**config.mk**
```make
export PLATFORM = ihp-sg13g2
export DESIGN_NAME = blft_win_sched
export DESIGN_NICKNAME = d
export VERILOG_FILES = /design/src/rtl/blft_win_sched.sv
export SDC_FILE = /design/constraint.sdc
export NUM_CORES = 1
export LEC_CHECK = 0
export ABC_AREA = 1
export BUFFER_PORTS_ARGS = -buffer_cell sg13g2_buf_4
export CAP_MARGIN = 0
export CORE_MARGIN = 22
export CORE_UTILIZATION = 40
export CTS_CLUSTER_DIAMETER = 30
export DETAILED_ROUTE_END_ITERATION = 6
export PLACE_DENSITY = 0.69
export RECOVER_POWER = 25
export SYNTH_ARGS = -nofsm -noshare
export SYNTH_HDL_FRONTEND = slang
export SYNTH_SLANG_ARGS = --single-unit
export TNS_END_PERCENT = 1
```
**constraint.sdc**
```tcl
create_clock -name clk -period 1.7 [get_ports clk]
set_input_delay 0.255 -clock clk [delete_from_list [all_inputs] [get_ports clk]]
set_output_delay 0.255 -clock clk [all_outputs]
set_load 0.02 [all_outputs]
```
**src/rtl/blft_win_sched.sv**
```systemverilog
// Window-fetch scheduler for the bilateral filter: walks the image column by column over the
// (2*RAD+1)-row band of each output row, issuing one read per cycle plus window strobes.
module blft_win_sched #(
  parameter int IMG_W = 256,
  parameter int IMG_H = 256,
  parameter int RAD   = 5
) (
  input  logic        clk,
  input  logic        rst,
  input  logic        start,
  output logic        busy,
  output logic        done,
  output logic        rd_valid,
  input  logic        rd_ready,
  output logic [15:0] rd_addr,
  output logic        col_first,
  output logic        row_first,
  output logic        win_valid,
  output logic [15:0] pix_addr,
  output logic [1:0]  state_dbg
);

  typedef enum logic [1:0] {IDLE, FETCH, ROWEND, DONE} state_t;

  localparam logic [7:0] R8       = 8'(RAD);
  localparam logic [7:0] R2       = 8'(2 * RAD);
  localparam logic [7:0] LAST_COL = 8'(IMG_W - 1);
  localparam logic [7:0] LAST_PR  = 8'(IMG_H - 1 - RAD);

  state_t     state;
  logic [7:0] pr;
  logic [7:0] col;
  logic [7:0] row;

  assign state_dbg = state;

  // Handshake: a beat moves when rd_valid && rd_ready at a rising edge; while stalled,
  // rd_addr, col_first and row_first hold and no counter advances.
  // Outputs are loaded with the values of the next beat so they stay registered.
  always_ff @(posedge clk or posedge rst) begin
    if (rst) begin
      state     <= IDLE;
      pr        <= '0;
      col       <= '0;
      row       <= '0;
      busy      <= 1'b0;
      done      <= 1'b0;
      rd_valid  <= 1'b0;
      rd_addr   <= '0;
      col_first <= 1'b0;
      row_first <= 1'b0;
      win_valid <= 1'b0;
      pix_addr  <= '0;
    end else begin
      win_valid <= 1'b0;
      done      <= 1'b0;
      case (state)
        IDLE: begin
          if (start) begin
            state     <= FETCH;
            busy      <= 1'b1;
            pr        <= R8;
            col       <= '0;
            row       <= '0;
            rd_valid  <= 1'b1;
            rd_addr   <= '0;
            col_first <= 1'b1;
            row_first <= 1'b1;
          end
        end
        FETCH: begin
          if (rd_ready) begin
            if (row != pr + R8) begin
              row       <= row + 8'd1;
              rd_addr   <= {row + 8'd1, col};
              col_first <= 1'b0;
            end else begin
              row <= pr - R8;
              col <= col + 8'd1;
              if (col >= R2) begin
                win_valid <= 1'b1;
                pix_addr  <= {pr, col - R8};
              end
              if (col == LAST_COL) begin
                rd_valid  <= 1'b0;
                col_first <= 1'b0;
                row_first <= 1'b0;
                if (pr == LAST_PR) begin
                  state <= DONE;
                  busy  <= 1'b0;
                  done  <= 1'b1;
                end else begin
                  state <= ROWEND;
                end
              end else begin
                rd_addr   <= {pr - R8, col + 8'd1};
                col_first <= 1'b1;
                row_first <= 1'b0;
              end
            end
          end
        end
        ROWEND: begin
          state     <= FETCH;
          pr        <= pr + 8'd1;
          row       <= pr + 8'd1 - R8;
          col       <= '0;
          rd_valid  <= 1'b1;
          rd_addr   <= {pr + 8'd1 - R8, 8'd0};
          col_first <= 1'b1;
          row_first <= 1'b1;
        end
        DONE: begin
          state <= IDLE;
        end
        default: state <= IDLE;
      endcase
    end
  end

endmodule

```
==> results of run 1 <==
[critical path: stages, from the launching register on]
cell      delay (ns)
dfrbpq_2        0.24
nand2_2         0.12
nand2_2         0.09
nand3_1         0.13
buf_1           0.11
nand3_1         0.05
nand2_1         0.06
nor2_2          0.07
nand2_2         0.14
nor2b_2         0.15
buf_1           0.10
buf_1           0.12
nor2_1          0.05
a21oi_1         0.05
[metrics by stage]
stage / area [µm²] / utilization (%) / power [W]
5_1_grt: 7840 / 47.2 / 0.00564
3_5_place_dp: 7400 / 44.6 / 0.00423
2_1_floorplan: 6720 / - / 0.00378
4_1_cts: 7800 / 47.0 / 0.00537
6_report: 7840 / 47.2 / 0.00535
3_3_place_gp: 7400 / 44.6 / 0.00421
[worst max-delay path by stage]
stage                     startpoint            to  cells past startpoint
final                          pr[0]   pix_addr[6]                     13
after global routing           pr[0]   pix_addr[6]                     13
after CTS                      pr[0]  pix_addr[12]                     13
after detailed placement       pr[0]   rd_addr[12]                     16
after global placement         pr[0]   rd_addr[11]                     16
after floorplan                  rst          busy                      1
[what timing repair did]
| item | in CTS | in global routing |
|---|---|---|
| resized for setup | 1 | 10 |
| setup buffers | 0 | 4 |
| setup endpoints to repair | 1 | 50 |
| cloned | 0 | 0 |
| pin swaps | 0 | 2 |
[layout make-up]
cell class	instances	area [µm²]	share of cell area, %
clock buffer	17	392	5.00
inverter	50	292	3.73
sequential	64	3140	40.1
timing repair buffer	94	1020	13.0
multi-input combinational	345	2990	38.2
[logic make-up (layout without fill, tap and decap cells)]
| kind of cell | count (synthesis) | count (layout) | synth area share (%) |
|---|---|---|---|
| xor gates and xnor gates | 24 | 24 | 5.18 |
| DFF | 64 | 64 | 46.6 |
| AOI/OAI and AO/OA | 61 | 61 | 8.31 |
| and+or+nand+nor | 260 | 260 | 30.8 |
| buffers and inverters | 68 | 161 | 9.12 |
[power by group through the flow]
stage | Sequential, W | Combinational [W] | Clock, W
2_1_floorplan | 0.00273 | 0.00105 | 0
5_1_grt | 0.00271 | 0.00173 | 0.00120
6_report | 0.00268 | 0.00155 | 0.00112
3_3_place_gp | 0.00269 | 0.00152 | 0
3_5_place_dp | 0.00269 | 0.00154 | 0
4_1_cts | 0.00268 | 0.00155 | 0.00114
[state kept, by name, indices dropped and copies added, names as in the netlist]
name,cells
busy,1
col,8
col_first,1
done,1
pix_addr,16
pr,8
rd_addr,16
rd_valid,1
row,8
row_first,1
state_dbg,2
win_valid,1
[synthesized netlist by cell type]
cell      instances
a21oi_1          12
nor4_1            1
nor2b_1           4
nand4_1           2
nor3_1            6
nor2_2            4
xnor2_1          21
a22oi_1           1
buf_4            10
inv_8             1
nor2b_2           3
nand3_1          40
inv_1            46
inv_2             3
nor2_1           27
nand2b_1          5
and2_1            1
nand2_1         158
a21o_1            1
dfrbpq_1         64
buf_8             5
buf_1             2
xor2_1            3
buf_16            1
nor3_2            1
o21ai_1          47
nand2_2           8
[layer usage]
| layer | vias to the layer above | routed length [µm] | share of wire (%) |
|---|---|---|---|
| Metal1 | 1751 | - | - |
| Metal3 | 45 | 5470 | 43 |
| Metal2 | 1499 | 7100 | 56 |
| Metal4 | 0 | 207 | 1.6 |
| Metal5 | - | 0 | 0 |
==> key figures, run 1 <==
Placement
  • PortBufs: between 40 and 50
  • Placed Cells: 549
  • Place WS: 0.00514 ns
  • Detail Placement HPWL: 10,200 µm
  • GPL Wtd Cong: approximately 0.50

Setup path
  • Reg2reg end: pix_addr[6]
  • R2R cell count: 13
  • RR Startpoint: pr[0]
  • Crit path arrival time: 1.80 ns
  • WS Path Type: reg2reg
  • Critical Path End Type: flip-flop
  • Reg2Reg Setup Slack: 0.1 ns
  • Startpoint types: flip-flop
  • Req. time, crit path: 1.90 ns
  • CP Max Fanout: 7

Power
  • Static Leak: 588 nW
  • Comb power frac: 29.0%
  • Net Sw Power: 0.00153 W
  • Flop pwr share: 50.1%
  • Internal: about 0.0038 W
  • Switch share: 28.6%
  • Power Density: around 680 nW/µm²
  • Max IR drop VDD: 10,700 µV
  • Clk pwr share: 20.9%

Logic synthesis
  • Post-synth cell types: 27
  • Mapped Nets: 481
  • Synthesized cell area: 6720 µm²
  • Cell accounting for the most synthesized area: dfrbpq_1
  • Sequential share of the synthesized area: roughly 47%
  • Syn_area_per_cell: ~14 µm²
  • Post-Synthesis Cells: 477
  • Synth warnings: 1
  • Number of synthesized register bits: 64
  • Area contributors post-synth: dfrbpq_1, nand2_1, o21ai_1
  • Synth top area share: 46.6%

Layout
  • Final nets: between 500 and 600
  • Diodes inserted: 0
  • Synth-to-Final Area Change: 16.5%
  • FILL cells: 1,011
  • Most frequent cells in the layout: nand2_1, dfrbpq_1, o21ai_1, inv_1, buf_1
  • Final Non-Filler Cells: 570
  • Most common cell after layout, fill and taps aside: nand2_1
  • Share of layout cells above drive strength 1: about 16%

Routing
  • Drt initial violations: around 190
  • Vias per inst: just under 6
  • Average routed wire per standard cell: 22.4 µm
  • 1st-pass router iterations: 4
  • Drt drc: 0
  • DRT Wirelength: about 13,000 µm
  • Routed Antenna Nets: 0
  • Vias post-DR: 3,295

CTS
  • CTS Hold Bufs: 0
  • Clock sink count: 64
  • Clock Path Buffers: 2
  • Reg clk slew, reported paths: 0.03 ns
  • Worst skew pair latency: 0.33 ns
  • CTS tree: done
  • Inserted Clock Buffers: 17
  • H-tree Lvls: 4
  • Clock root buffer: buf_4

Global routing
  • Initial antenna violation count: 0
  • GR Util Metal2: between 10% and 20%
  • GRT Util Overall: 5.93%
  • Global-route wire length before repair: 20,600 µm
  • Largest net degree at the start of global routing: 17
  • Layer with the highest usage: Metal2
  • GR Metal4 Demand/Resource: 0%
  • Vias in the first global route: between 3k and 4k
  • Metal3 Use GR: 9.07%
  • Global route overflow: 0

Timing
  • Worst-Margin Slew: 0.234 ns
  • Worst Skew: 0.00400 ns
  • Fin Hold WS: 0.0937 ns
  • Max Slew Vio Count: 0
  • Slew Limit Headroom: 90.7%
  • Fin. Hold Viols: 0
  • Setup violators final: 0
  • Achievable clock frequency: 0.625 GHz
  • Fin crit period: between 1.5 and 2 ns
  • Setup total negative slack: 0 ns
  • Worst setup margin: 0.0989 ns
  • Max-fanout violation count: 1
  • Crit share post-route: a little over nine tenths

Floorplanning
  • Die area: 30,200 µm²
  • Top Ports: 44
  • Die height: 174 µm
  • Tap cells: 0
  • Die width: 174 µm
  • Initial Utilization: a little over 40%
  • Rows: 34
  • CORE AREA: 16,600 µm²

Worst hold path
  • Hold Crit Class: in2reg
  • Worst hold path startpoint: rd_ready
  • Hold Path Stages: 3
  • Hold worst-path end: done

Run
  • # Max-Cap Violations: 0

Outcome
  • Failing checks: fanout limit
  • Outcome: finished, violations left
No activity file was read; power rests on OpenSTA's default activity.
==> run 2: changes to the inputs <==
==> constraint.sdc (replaced) <==
create_clock -name clk -period 1.86 [get_ports clk]
set_input_delay 0.279 -clock clk [delete_from_list [all_inputs] [get_ports clk]]
set_output_delay 0.279 -clock clk [all_outputs]
set_load 0.02 [all_outputs]
==> run 2 against run 1 <==
Net effect: combinational power down 10%; fmax down 4.8%; clock power down 8%; register-to-register slack better by 0.08 ns; worst hold slack better by 0.013 ns; critical endpoint is now rd_addr[5]; the run still ends with fanout limit unresolved.
==> key figures, run 2 (synthesis gave the netlist of run 1 again) <==
Outcome
  • Failing checks: fanout limit
  • Outcome: finished, violations left

Setup path
  • Startpoint types: flip-flop
  • CP Max Fanout: 8 (+1)
  • Req. time, crit path: 2.05 ns (+0.15 ns)
  • Critical Path End Type: flip-flop
  • Crit path arrival time: 1.87 ns (+0.07 ns)
  • WS Path Type: reg2reg

Floorplanning
  • Die height: 174 µm (unchanged)
  • Tap cells: 0 (unchanged)
  • Die width: 174 µm (unchanged)
  • Initial Utilization: 40.5% (unchanged)
  • Rows: 34 (unchanged)
  • CORE AREA: 16,600 µm² (unchanged)
  • Top Ports: 44 (unchanged)
  • Die area: 30,200 µm² (unchanged)

Layout
  • Most frequent cells in the layout: nand2_1, dfrbpq_1, o21ai_1, inv_1, buf_4
  • Most common cell after layout, fill and taps aside: nand2_1
  • Final nets: 561 (-2.6%)
  • FILL cells: 1,026 (+1.5%)
  • Synth-to-Final Area Change: 14.4%
  • Share of layout cells above drive strength 1: 14.8% (-1.4 points)
  • Diodes inserted: 0 (unchanged)
  • Final core utilization: 46.3% (-0.87 points)
  • Biggest regs: pix_addr (16), rd_addr (16)

Routing
  • Drt drc: 0 (unchanged)
  • DRT Metal2 WL: 6900 µm (-2.8%)
  • Average routed wire per standard cell: 22.9 µm (+2.1%)
  • 1st-pass router iterations: 4 (unchanged)
  • Drt initial violations: 149 (-21%)
  • Vias per inst: 5.86 (+1.4%)
  • Metal4 WL: 392 µm (+89%)
  • Metal3 routed WL: 5410 µm (-1.2%)
  • Vias post-DR: 3,254 (-1.2%)
  • Routed Antenna Nets: 0 (unchanged)
  • DRT Wirelength: 12,700 µm (-0.61%)

Global routing
  • Largest net degree at the start of global routing: 17 (unchanged)
  • Global route overflow: 0 (unchanged)
  • GRT Util Overall: 5.92% (-0.013 points)
  • Global-route wire length before repair: 20,700 µm (+0.45%)
  • Initial antenna violation count: 0 (unchanged)
  • Vias in the first global route: 3,263 (-1.2%)

CTS
  • Clock root buffer: buf_4
  • Reg clk slew, reported paths: 0.03 ns (about the same)
  • CTS tree: done
  • Inserted Clock Buffers: 17 (unchanged)
  • Clock sink count: 64 (unchanged)
  • Worst skew pair latency: 0.33 ns (about the same)
  • Clock Path Buffers: 2 (unchanged)
  • H-tree Lvls: 4 (unchanged)

Power
  • Final Power: 0.00486 W (-9.1%)
  • Max IR drop VDD: 13,300 µV (+25%)
  • Power Density: 632 nW/µm² (-7.4%)
  • Static Leak: 593 nW (+0.77%)

Timing
  • Setup total negative slack: 0 ns (unchanged)
  • Crit share post-route: 90.4% (-3.8 points)
  • Achievable clock frequency: 0.595 GHz (-4.8%)
  • Slew Limit Headroom: 90.4% (-0.25 points)
  • Max Slew Vio Count: 0 (unchanged)
  • Unrepaired setup endpoints after global routing: no
  • Setup violators final: 0 (unchanged)
  • Worst-Margin Slew: 0.240 ns (+0.00639 ns)
  • Fin crit period: 1.68 ns (+0.0800 ns)
  • Worst Skew: 0.00640 ns (+0.00240 ns)
  • Max-fanout violation count: 1 (unchanged)
  • Fin. Hold Viols: 0 (unchanged)

Run
  • # Max-Cap Violations: 0 (unchanged)

Worst hold path
  • Hold Crit Class: in2reg

Placement
  • Detail Placement HPWL: 10,200 µm (-0.29%)
  • GPL Wtd Cong: 0.501 (+0.16%)
  • PortBufs: 43 (unchanged)
-- run 2: area by class of cell --
class | instances | area, µm² | share of cell area, %
multi-input cells | 345 | 2990 | 38.8
inverters | 50 | 290 | 3.77
flip-flops and latches | 64 | 3140 | 40.8
repair buffers | 79 | 887 | 11.5
clock buffers | 17 | 392 | 5.10
-- run 2: final timing paths --
kind	start	to	slack, ns	depth (start not counted)
max	col[0]	rd_addr[5]	0.18	12
min	rd_ready	done	0.11	3
max reg2reg	col[0]	rd_addr[5]	0.18	12
min reg2reg	pix_addr[1]	pix_addr[1]	0.29	2
max in group asynchronous	rst	pix_addr[8]	0.89	4
min in group asynchronous	rst	col[4]	0.44	2
-- run 2: metrics by stage --
stage                     hold slack [ns]  instances  setup slack (ns)  area (µm²)
final                               0.107        555             0.179        7690
after floorplan                     0.271        477             0.252        6720
after CTS                          0.0944        555             0.117        7680
after global routing               0.0801        555          0.000592        7690
after global placement              0.281        538             0.159        7290
after detailed placement            0.284        538             0.151        7290
-- run 2: what timing repair did --
action / 4_1_cts / 5_1_grt
resized for setup: 0 / 2
setup buffers: 0 / 0
setup endpoints to repair: 0 / 15
hold buffers: 0 / 0
-- run 2: worst max-delay path: stages (launching register included) --
cell	delay [ns]
dfrbpq_1	0.25
nand2_1	0.11
nor2_1	0.07
inv_1	0.06
nor2_1	0.08
nand2_1	0.11
nor2_1	0.12
nand2_2	0.10
nor3_2	0.11
nor2b_2	0.15
nor2_2	0.09
buf_1	0.15
o21ai_1	0.13
-- run 2: power breakdown --
group,switching (W),internal (W)
clock network,0.000381,0.000646
registers,0.000171,0.00228
logic,0.000843,0.000543
-- run 2: routing by layer --
layer / part of all wire [%] / vias to the layer above / track usage (%)
Metal1: - / 1722 / -
Metal2: 54 / 1451 / 15.6
Metal3: 43 / 81 / 8.78
Metal4: 3.1 / 0 / 0.0898
Metal5: 0 / - / 0
